## src/rtl/mem_access_ctrl.sv

```systemverilog
// Load/store sequencer between the memory-stage control and the word-addressed data memory.
// Sub-word stores are done as a read-modify-write; misaligned or illegal requests never reach memory.
module mem_access_ctrl (
    input  logic        clk,
    input  logic        rst,
    input  logic        req,
    input  logic        we,
    input  logic [1:0]  size,
    input  logic        sext,
    input  logic [31:0] addr,
    input  logic [31:0] wdata,
    output logic        busy,
    output logic        done,
    output logic        err,
    output logic [31:0] rdata,
    output logic [6:0]  dm_addr,
    output logic        dm_wr,
    output logic [31:0] dm_din,
    input  logic [31:0] dm_dout
);

    typedef enum logic [1:0] {
        S_IDLE,
        S_ACCESS,
        S_WRITE,
        S_DONE
    } state_t;

    state_t      state;

    logic        l_we;
    logic        l_sext;
    logic [1:0]  l_size;
    logic [8:0]  l_addr;
    logic [31:0] l_wdata;

    logic        l_bad;
    logic        req_bad;
    logic        req_word_store;
    logic [7:0]  byte_lane;
    logic [15:0] half_lane;
    logic [31:0] load_val;
    logic [31:0] merged;

    logic        unused_addr_hi;
    assign unused_addr_hi = ^addr[31:9];

    function automatic logic misaligned(input logic [1:0] sz, input logic [1:0] off);
        case (sz)
            2'b00:   return 1'b0;
            2'b01:   return off[0];
            2'b10:   return off != 2'b00;
            default: return 1'b1;
        endcase
    endfunction

    // The request-side check lets a word store raise dm_wr on the accept edge,
    // so the write lands in ACCESS while dm_wr stays a registered output.
    always_comb begin
        l_bad          = misaligned(l_size, l_addr[1:0]);
        req_bad        = misaligned(size, addr[1:0]);
        req_word_store = we && (size == 2'b10) && !req_bad;
    end

    always_comb begin
        byte_lane = dm_dout[{l_addr[1:0], 3'b000} +: 8];
        half_lane = dm_dout[{l_addr[1], 4'b0000} +: 16];
        load_val  = dm_dout;
        merged    = dm_dout;
        case (l_size)
            2'b00: begin
                load_val = {{24{l_sext & byte_lane[7]}}, byte_lane};
                merged[{l_addr[1:0], 3'b000} +: 8] = l_wdata[7:0];
            end
            2'b01: begin
                load_val = {{16{l_sext & half_lane[15]}}, half_lane};
                merged[{l_addr[1], 4'b0000} +: 16] = l_wdata[15:0];
            end
            default: ;
        endcase
    end

    always_ff @(posedge clk or posedge rst) begin
        if (rst) begin
            state   <= S_IDLE;
            l_we    <= 1'b0;
            l_sext  <= 1'b0;
            l_size  <= '0;
            l_addr  <= '0;
            l_wdata <= '0;
            busy    <= 1'b0;
            done    <= 1'b0;
            err     <= 1'b0;
            rdata   <= '0;
            dm_addr <= '0;
            dm_wr   <= 1'b0;
            dm_din  <= '0;
        end else begin
            dm_wr  <= 1'b0;
            dm_din <= '0;
            done   <= 1'b0;
            err    <= 1'b0;
            case (state)
                S_ACCESS: begin
                    if (l_bad) begin
                        state <= S_DONE;
                        done  <= 1'b1;
                        err   <= 1'b1;
                    end else if (!l_we) begin
                        rdata <= load_val;
                        state <= S_DONE;
                        done  <= 1'b1;
                    end else if (l_size == 2'b10) begin
                        state <= S_DONE;
                        done  <= 1'b1;
                    end else begin
                        dm_wr  <= 1'b1;
                        dm_din <= merged;
                        state  <= S_WRITE;
                    end
                end
                S_WRITE: begin
                    state <= S_DONE;
                    done  <= 1'b1;
                end
                default: begin
                    // IDLE and DONE both sample req, so a held req restarts at the edge leaving DONE.
                    busy  <= 1'b0;
                    state <= S_IDLE;
                    if (req) begin
                        l_we    <= we;
                        l_sext  <= sext;
                        l_size  <= size;
                        l_addr  <= addr[8:0];
                        l_wdata <= wdata;
                        dm_addr <= addr[8:2];
                        busy    <= 1'b1;
                        state   <= S_ACCESS;
                        if (req_word_store) begin
                            dm_wr  <= 1'b1;
                            dm_din <= wdata;
                        end
                    end
                end
            endcase
        end
    end

endmodule

```

## config.mk

```make
export PLATFORM = asap7
export DESIGN_NAME = mem_access_ctrl
export DESIGN_NICKNAME = d
export VERILOG_FILES = /design/src/rtl/mem_access_ctrl.sv
export SDC_FILE = /design/constraint.sdc
export NUM_CORES = 1
export LEC_CHECK = 0
export ABC_AREA = 1
export ABC_CLOCK_PERIOD_IN_PS = 737
export BUFFER_PORTS_ARGS = -buffer_cell BUFx2_ASAP7_75t_R
export CORE_UTILIZATION = 30
export CORNER = TC
export DETAILED_ROUTE_END_ITERATION = 6
export HOLD_SLACK_MARGIN = 15.0
export PLACE_DENSITY = 0.47
export SETUP_SLACK_MARGIN = 50.0
export SYNTH_ARGS = -nofsm -noshare
export SYNTH_HDL_FRONTEND = slang
export SYNTH_SLANG_ARGS = --single-unit
```

## constraint.sdc

```tcl
# times in ps, capacitances in fF
create_clock -name clk -period 737 [get_ports clk]
set_clock_uncertainty 10 [all_clocks]
set_input_delay 147.4 -clock clk [delete_from_list [all_inputs] [get_ports clk]]
set_output_delay 147.4 -clock clk [all_outputs]
set_load 1 [all_outputs]
```

==> flow_metrics.py, run 1 <==
metrics = {
    "timing": {
        "finalCriticalPeriod_ps": 463,
        "setup_viol": 0,
        "period_share_pct": 62.8,
        "finalMaxSlewViolations": 0,
        "fmax_ghz": 2.16,
        "setup-tns-final_ps": 0,
        "rsz0062_at_grt": "false",
        "maxSlewHeadroom_pct": 21.0,
        "worst_pin_slew_ps": 253,
        "finalHoldViolCount": 0,
    },
    "pwr": {
        "irDropWorstVdd_mv": 2.40,
        "internal_power_mw": 0.519,
        "switchingPower_mw": 0.484,
        "powerDensity_nw_per_um2": 8430,
        "sw_frac_of_total_pct": 48.2,
        "clkPwrFrac_pct": 10.3,
        "total_leakage_power_nw": 77.3,
        "pwr-share-seq_pct": 28.8,
        "finalPower_mw": 1.00,
        "pwr-share-comb_pct": 60.9,
    },
    "place": {
        "routabilityCongestion": 0.555,
        "dpl.hpwl_um": 2030,
        "port_buffers": 154,
        "placed_area_um2": 117,
    },
    "yosys": {
        "syn_avg_cell_area_um2": 0.124,
        "ys_ff_latch": 99,
        "ys_types": 28,
        "syn_inst": 820,
        "synthFlopType": "DFFASRHQNx1",
        "synthArstFlopShare_pct": 100,
        "syn_area_um2": 102,
        "yosysWarnings": 1,
        "yosysSeqAreaShare_pct": 36.8,
    },
    "routing": {
        "first_pass_iters": 4,
        "wl_m3_um": 1210,
        "viasPerCell": 6.32,
        "wl_m2_um": 1110,
        "m4_length_um": 208,
        "drt-total-wl_um": 2670,
        "wl_per_cell_um": 2.25,
        "drtAntennaViolNets": 0,
        "drc": 0,
        "vias": 7475,
        "initialDrtViolationCount": 186,
    },
    "global_routing": {
        "grt_max_degree": 60,
        "grt_pass1_wl_um": 3990,
        "grtUsagem4_pct": 2.97,
        "m2_usage_pct": 18.5,
        "busiest_layer": "M2",
        "grt.total_usage_pct": 7.95,
        "first_global_vias": 7049,
        "gr-total-overflow": 0,
        "grtUsagem3_pct": 14.9,
    },
    "critical_path": {
        "reg2reg_depth": 6,
        "crit_type": "register to register",
        "crit_arrival_ps": 504,
        "cp-end-kind": "register",
        "required_ps": 779,
        "crit_fanout": 17,
        "start_kind": "register",
    },
    "clock_network": {
        "cts_sinks": 99,
        "path_clk_slew_ps": 29,
        "numCtsBuffers": 9,
        "cts_tree": "done",
        "clk_path_buf_depth": 2,
        "clock_latency_ps": 71,
        "post-cts-setup-buffers": 0,
        "cts-resized-gates": 0,
        "cts_hold_buf": 0,
        "ctsHtreeMaxLevel": 3,
        "clock-root-buffer": "BUFx4",
    },
    "layout": {
        "nNetsFinal": 1145,
        "diodes": 0,
        "drive_gt1_share_pct": 22.3,
        "area_delta_synth_final_pct": 16.6,
        "final_area_um2": 119,
    },
    "die": {
        "initial_core_util_pct": 30.2,
        "rows": 68,
        "dieArea_um2": 418,
        "die_y_um": 20.4,
        "core_um2": 338,
        "pin_count": 178,
        "die_w_um": 20.4,
    },
    "hold_path": {
        "hp-class": "register to register",
        "hold_path_depth": 1,
    },
    "outcome": {
        "status": "finished, final reports clean",
    },
    "flow_run": {
        "max_cap_violations": 0,
    },
}
## registers in the layout, indices dropped and copies added, names as in the netlist
register,count
busy,1
dm_addr,7
dm_din,32
dm_wr,1
done,1
err,1
l_addr,2
l_sext,1
l_size,2
l_wdata,16
l_we,1
rdata,32
state,2
## cells by family (layout without fill, tap and decap cells)
logic type / after synthesis / count (layout) / synth area share, %
buf+inv: 185 / 314 / 11.1
flops: 99 / 99 / 36.8
compound gates: 258 / 258 / 27.5
other cells: 1 / 99 / 0.0429
simple gates: 277 / 277 / 24.6
## power groups by stage
stage | clock network [mW] | logic, mW | registers [mW]
6_report | 0.103 | 0.611 | 0.289
5_1_grt | 0.111 | 0.648 | 0.295
4_1_cts | 0.106 | 0.615 | 0.291
3_5_place_dp | 0 | 0.614 | 0.296
3_3_place_gp | 0 | 0.612 | 0.296
2_1_floorplan | 0 | 0.533 | 0.280
## placed cells by master (no fill, tap or decap)
master       Yosys  final
OAI22x1          8      8
AOI21x1         82     82
DFFASRHQNx1     99     99
AOI211x1         4      4
NOR3x1           8      8
AND2x2          31     31
TIEHIx1          1     99
OA211x2          1      1
INVx3            1      3
INVx1          132    131
AO21x1          79     79
NOR2x2           2      2
AND2x4           1      1
BUFx8            0      3
NOR2x1         118    118
OR2x2            1      1
OAI21x1         71     71
INVx2            3      3
BUFx3            5      8
AND4x1           1      1
OA21x2          13     13
BUFx10           0      2
AND3x1           3      3
BUFx4            0      9
NAND2x1        103    103
NAND2x2          2      2
BUFx2           31    154
INVx4            0      1
OR3x1            7      7
## through the flow
step	hold WS, ps	std cells	utilization (%)	worst slack [ps]
2_1_floorplan	44.7	918	-	317
3_3_place_gp	46.8	1167	34.6	279
3_5_place_dp	47.4	1167	34.6	278
4_1_cts	46.3	1183	35.2	277
5_1_grt	46.8	1183	35.2	256
6_report	45.6	1183	35.2	274
## worst paths after layout
kind,start,endpoint,slack (ps)
max,l_addr[0],dm_din[10],274
min,rdata[6],rdata[6],46
max reg2reg,l_addr[0],dm_din[10],274
min reg2reg,rdata[6],rdata[6],46
max in group asynchronous,rst,dm_din[3],491
min in group asynchronous,rst,dm_din[26],89
## metal layers
metal / part of all wire [%] / up-vias
M1: - / 2913
M2: 42 / 4157
M3: 46 / 313
M4: 7.8 / 92
M5: 4.8 / 0
M6: 0 / 0
M7: 0 / -
## layout make-up
type	count	area, µm²
well taps	136	3.97
inverters	136	6.05
multi-input cells	535	53.2
clock buffers	14	1.85
clock inverters	2	0.160
tie cells	99	4.33
fillers	1806	219
repair buffers	162	11.9
flip-flops and latches	99	37.5
## Yosys cell counts, types with 7 or more instances
library cell / count / area (µm²)
NOR3x1: 8 / 1.28
OAI22x1: 8 / 1.17
AO21x1: 79 / 6.91
NAND2x1: 103 / 9.01
NOR2x1: 118 / 10.3
OR3x1: 7 / 0.612
INVx1: 132 / 5.77
DFFASRHQNx1: 99 / 37.5
OA21x2: 13 / 1.33
BUFx2: 31 / 2.26
AND2x2: 31 / 2.71
OAI21x1: 71 / 8.28
AOI21x1: 82 / 9.56
## critical path, stage by stage, from the launching register on
cell         delay (ps)
DFFASRHQNx1         118
INVx1               102
NAND2x1             116
NOR2x1               30
AOI211x1             22
OAI21x1              17
NAND2x1              20
Power figures use the tool's default switching activity.
==> run 2, diff against run 1 <==
--- a/config.mk
+++ b/config.mk
@@ -6,7 +6,7 @@
 export NUM_CORES = 1
 export LEC_CHECK = 0
 export ABC_AREA = 1
-export ABC_CLOCK_PERIOD_IN_PS = 737
+export ABC_CLOCK_PERIOD_IN_PS = 430
 export BUFFER_PORTS_ARGS = -buffer_cell BUFx2_ASAP7_75t_R
 export CORE_UTILIZATION = 30
 export CORNER = TC
==> constraint.sdc (replaced) <==
# times in ps, capacitances in fF
create_clock -name clk -period 430 [get_ports clk]
set_clock_uncertainty 10 [all_clocks]
set_input_delay 86 -clock clk [delete_from_list [all_inputs] [get_ports clk]]
set_output_delay 86 -clock clk [all_outputs]
set_load 1 [all_outputs]
==> flow_metrics.py, run 2 (synthesis results as in run 1) <==
metrics = {
    "clock_network": {
        "clock_latency_ps": 69,
        "path_clk_slew_ps": 29,
        "cts-resized-gates": 0,
        "ctsHtreeMaxLevel": 3,
        "numCtsBuffers": 9,
        "cts_sinks": 99,
        "cts_hold_buf": 0,
        "clock-root-buffer": "BUFx4",
        "post-cts-setup-buffers": 0,
        "clk_path_buf_depth": 2,
        "cts_tree": "done",
    },
    "critical_path": {
        "required_ps": 481,
        "r2r_end": "rdata[28]",
        "r2r_slack_ps": 81,
        "crit_end": "rdata[28]",
        "r2r-start": "l_addr[1]",
        "reg2reg_depth": 6,
        "crit_fanout": 48,
        "crit_type": "register to register",
        "crit_start": "l_addr[1]",
        "crit_arrival_ps": 400,
        "cp-end-kind": "register",
        "start_kind": "register",
    },
    "layout": {
        "most-common-layout-cells": "158 x BUFx2, 131 x INVx1, 118 x NOR2x1",
        "biggestRegsByFlops": "dm_din: 32 flops, rdata: 32 flops, l_wdata: 16 flops",
        "layout_commonest_cell": "BUFx2",
        "nNetsFinal": 1154,
        "final_util_pct": 35.5,
        "diodes": 0,
        "drive_gt1_share_pct": 23.0,
        "instances_no_fill": 1192,
        "area_delta_synth_final_pct": 17.7,
        "nFillCells": 1814,
    },
    "timing": {
        "period_share_pct": 81.1,
        "finalCriticalPeriod_ps": 349,
        "worst_pin_slew_ps": 188,
        "finalHoldViolCount": 0,
        "setup_viol": 0,
        "rsz0062_at_grt": "false",
        "finalMaxSlewViolations": 0,
        "whs_ps": 22.5,
        "setup-tns-final_ps": 0,
        "maxSlewHeadroom_pct": 41.3,
        "fmax_ghz": 2.87,
    },
    "place": {
        "dpl.hpwl_um": 2060,
        "port_buffers": 154,
        "routabilityCongestion": 0.557,
        "dpl.cell_count": 1174,
    },
    "global_routing": {
        "grt.total_usage_pct": 7.86,
        "gr-total-overflow": 0,
        "grt_max_degree": 49,
        "first_global_vias": 6923,
        "grt_pass1_wl_um": 3960,
    },
    "die": {
        "dieArea_um2": 418,
        "die_y_um": 20.4,
        "core_um2": 338,
        "rows": 68,
        "pin_count": 178,
        "die_w_um": 20.4,
        "initial_core_util_pct": 30.2,
    },
    "hold_path": {
        "hp-class": "primary input to register",
    },
    "flow_run": {
        "max_cap_violations": 0,
    },
    "routing": {
        "vias": 7392,
        "drt-total-wl_um": 2650,
        "first_pass_iters": 4,
        "m4_length_um": 188,
        "wl_per_cell_um": 2.23,
        "drc": 0,
        "wl_m2_um": 1130,
        "drtAntennaViolNets": 0,
        "wl_m3_um": 1200,
        "viasPerCell": 6.20,
        "initialDrtViolationCount": 128,
    },
    "pwr": {
        "irDropWorstVdd_mv": 3.44,
        "total_leakage_power_nw": 79.1,
        "powerDensity_nw_per_um2": 14300,
    },
    "outcome": {
        "status": "finished, final reports clean",
    },
}
## run 2: changes by cell type in the layout (fill, tap and decap cells not counted), sizes merged
cell,delta
INV,-2
BUF,+11
## run 2: through the flow
step                setup WS (ps)  power [mW]  area, µm²
finish                       81.5        1.72        120
global route                 67.4        1.81        120
CTS                          85.1        1.74        120
detailed placement           84.8        1.57        118
global placement             87.5        1.56        118
floorplan                    71.5        1.39        106
## run 2: critical path: stages, from the launching register on
cell and delay [ps]:
DFFASRHQNx1 76, BUFx6f 48, AND2x2 41, NOR2x1 18, NOR3x1 17, AOI21x1 88, AOI21x1 23
## run 2: worst min path at each step
stage	endpoint	slack [ps]	cells after the start	start
after floorplan	rdata[3]	45	1	rdata[3]
after global placement	rdata[5]	47	1	rdata[5]
after detailed placement	rdata[3]	47	1	rdata[3]
after CTS	dm_din[25]	18	3	wdata[25]
after global routing	dm_addr[5]	15	2	addr[7]
final	dm_din[17]	22	3	wdata[17]
## run 2: area by class of cell
cell class	instances	area, µm²	share of cell area (%)
Tap cell	136	3.97	3.30
Inverter	136	6.05	5.04
Multi-Input combinational cell	535	53.2	44.3
Clock buffer	16	1.97	1.64
Timing Repair Buffer	171	13.1	10.9
Tie cell	99	4.33	3.60
Sequential cell	99	37.5	31.2
## run 2: layer usage
metal / global-route usage, % / vias up / part of all wire, %
M1: - / 2931 / -
M2: 18.4 / 4060 / 43
M3: 14.6 / 317 / 45
M4: 2.61 / 84 / 7.1
M5: 3.10 / 0 / 5.0
M6: 0 / 0 / 0
M7: 0 / - / 0
## run 2: where the power goes
| group | switching, mW | total [mW] | internal [mW] |
|---|---|---|---|
| Sequential | 0.0986 | 0.499 | 0.400 |
| Clock | 0.0880 | 0.171 | 0.0829 |
| Combinational | 0.638 | 1.05 | 0.412 |
==> run 3, diff against run 2 <==
--- a/config.mk
+++ b/config.mk
@@ -6,13 +6,13 @@
 export NUM_CORES = 1
 export LEC_CHECK = 0
 export ABC_AREA = 1
-export ABC_CLOCK_PERIOD_IN_PS = 430
+export ABC_CLOCK_PERIOD_IN_PS = 315
 export BUFFER_PORTS_ARGS = -buffer_cell BUFx2_ASAP7_75t_R
 export CORE_UTILIZATION = 30
 export CORNER = TC
 export DETAILED_ROUTE_END_ITERATION = 6
 export HOLD_SLACK_MARGIN = 15.0
-export PLACE_DENSITY = 0.47
+export PLACE_DENSITY = 0.49
 export SETUP_SLACK_MARGIN = 50.0
 export SYNTH_ARGS = -nofsm -noshare
 export SYNTH_HDL_FRONTEND = slang
==> constraint.sdc (replaced) <==
# times in ps, capacitances in fF
create_clock -name clk -period 315 [get_ports clk]
set_clock_uncertainty 10 [all_clocks]
set_input_delay 63 -clock clk [delete_from_list [all_inputs] [get_ports clk]]
set_output_delay 63 -clock clk [all_outputs]
set_load 1 [all_outputs]
==> flow_metrics.py, run 3 (synthesis results as in run 1) <==
metrics = {
    "clock_network": {
        "cts_sinks": 99,
        "path_clk_slew_ps": 30,
        "clock_latency_ps": 70,
        "clk_path_buf_depth": 2,
        "numCtsBuffers": 9,
        "cts_tree": "done",
        "ctsHtreeMaxLevel": 3,
        "clock-root-buffer": "BUFx4",
    },
    "layout": {
        "layout_commonest_cell": "BUFx2",
        "diodes": 0,
        "nNetsFinal": 1296,
        "most-common-layout-cells": "250 x BUFx2, 129 x INVx1, 118 x NOR2x1",
        "instances_no_fill": 1333,
        "area_delta_synth_final_pct": 31.9,
        "drive_gt1_share_pct": 32.6,
        "biggestRegsByFlops": "dm_din: 32 flops, rdata: 32 flops, l_wdata: 16 flops",
    },
    "die": {
        "pin_count": 178,
        "rows": 68,
        "dieArea_um2": 418,
        "die_w_um": 20.4,
        "die_y_um": 20.4,
        "core_um2": 338,
        "initial_core_util_pct": 30.2,
    },
    "routing": {
        "wl_m2_um": 1190,
        "viasPerCell": 6.07,
        "top_layer": "M5",
        "drc": 0,
        "initialDrtViolationCount": 144,
        "wl_per_cell_um": 2.13,
        "first_pass_iters": 3,
        "drt-total-wl_um": 2840,
        "wl_m3_um": 1310,
        "drtAntennaViolNets": 0,
        "m4_length_um": 203,
        "vias": 8094,
    },
    "global_routing": {
        "grt_max_degree": 62,
        "grt.total_usage_pct": 8.38,
        "gr-total-overflow": 0,
        "first_global_vias": 7505,
        "grt_pass1_wl_um": 4220,
    },
    "pwr": {
        "pwr-share-comb_pct": 65.6,
        "sw_frac_of_total_pct": 46.3,
        "pwr-share-seq_pct": 25.9,
        "irDropWorstVdd_mv": 5.76,
        "clkPwrFrac_pct": 8.5,
        "switchingPower_mw": 1.20,
        "total_leakage_power_nw": 99.9,
        "finalPower_mw": 2.60,
        "powerDensity_nw_per_um2": 19300,
        "internal_power_mw": 1.40,
    },
    "timing": {
        "finalMaxSlewViolations": 0,
        "finalCriticalPeriod_ps": 271,
        "finalHoldViolCount": 0,
        "worst_pin_slew_ps": 102,
        "setup_viol": 0,
        "fin_ws_ps": 43.6,
        "rsz0062_at_grt": "true",
        "maxSlewHeadroom_pct": 68.2,
        "period_share_pct": 86.1,
        "fmax_ghz": 3.69,
        "setup-tns-final_ps": 0,
        "whs_ps": 25.2,
    },
    "hold_path": {
        "hold_path_depth": 5,
        "hp-class": "primary input to register",
    },
    "critical_path": {
        "reg2reg_depth": 7,
        "crit_type": "register to register",
        "crit_arrival_ps": 313,
        "crit_path_frequent_cell": "NAND2x1",
        "cpMaxStageDelayCell": "DFFASRHQNx1",
        "cp_cell_sequence": "BUFx3, NAND2x1, BUFx10, AOI21x1, OA21x2, OAI21x1, NAND2x1",
        "start_kind": "register",
        "worst_path_largest_cell_delay_ps": 74,
        "required_ps": 357,
        "crit_fanout": 24,
        "cp-end-kind": "register",
    },
    "flow_run": {
        "max_cap_violations": 0,
    },
    "place": {
        "routabilityCongestion": 0.563,
        "dpl.hpwl_um": 2100,
        "dpl.cell_count": 1190,
        "dp_slack_ps": 11.7,
        "port_buffers": 154,
    },
    "outcome": {
        "status": "finished, final reports clean",
    },
}
==> run 3: worst max-delay path, delay by kind of cell, from the launching register on <==
family	cells	cell delay [ps]
AOI/OAI and AO/OA	3	59
buffers and inverters	2	61
DFF	1	74
and+or+nand+nor	2	33
==> run 3: repair_timing <==
item / in CTS / in global routing
hold endpoints to repair: 84 / 8
gates resized for setup: 23 / 31
pin swaps: 1 / 4
setup endpoints to repair: 64 / 92
hold buffers: 89 / 6
gates cloned: 5 / 3
setup buffers: 10 / 15
==> run 3: final timing paths <==
check                       startpoint         end  slack [ps]
min reg2reg                   rdata[6]    rdata[6]          45
min in group asynchronous          rst  dm_din[28]          31
max reg2reg                  l_size[0]  dm_din[18]          44
min                        dm_dout[31]  dm_din[31]          25
max in group asynchronous          rst   rdata[23]         175
max                          l_size[0]  dm_din[18]          44
==> run 3: per-stage QoR <==
step	util, %	area (µm²)
6_report	39.8	135
2_1_floorplan	-	106
4_1_cts	38.9	132
3_3_place_gp	35.6	120
5_1_grt	39.8	135
3_5_place_dp	35.6	120
==> run 3: layer usage <==
layer / GRT usage [%] / up-vias
M1: - / 3213
M2: 19.4 / 4472
M3: 15.8 / 322
M4: 2.76 / 87
M5: 3.25 / 0
M6: 0 / 0
M7: 0 / -
==> run 3: layout make-up <==
cell class,count,area [µm²]
multi-input cells,535,53.6
inverters,136,6.17
clock buffers,13,1.55
fillers,1814,203
well taps,136,3.97
clock inverters,2,0.219
tie cells,99,4.33
flip-flops and latches,99,37.5
repair buffers,313,27.3
==> run 3: power groups by stage <==
stage | clock [mW] | combinational (mW) | sequential [mW]
5_1_grt | 0.240 | 1.79 | 0.683
4_1_cts | 0.228 | 1.64 | 0.674
2_1_floorplan | 0 | 1.25 | 0.655
3_3_place_gp | 0 | 1.50 | 0.691
6_report | 0.221 | 1.71 | 0.674
3_5_place_dp | 0 | 1.51 | 0.689
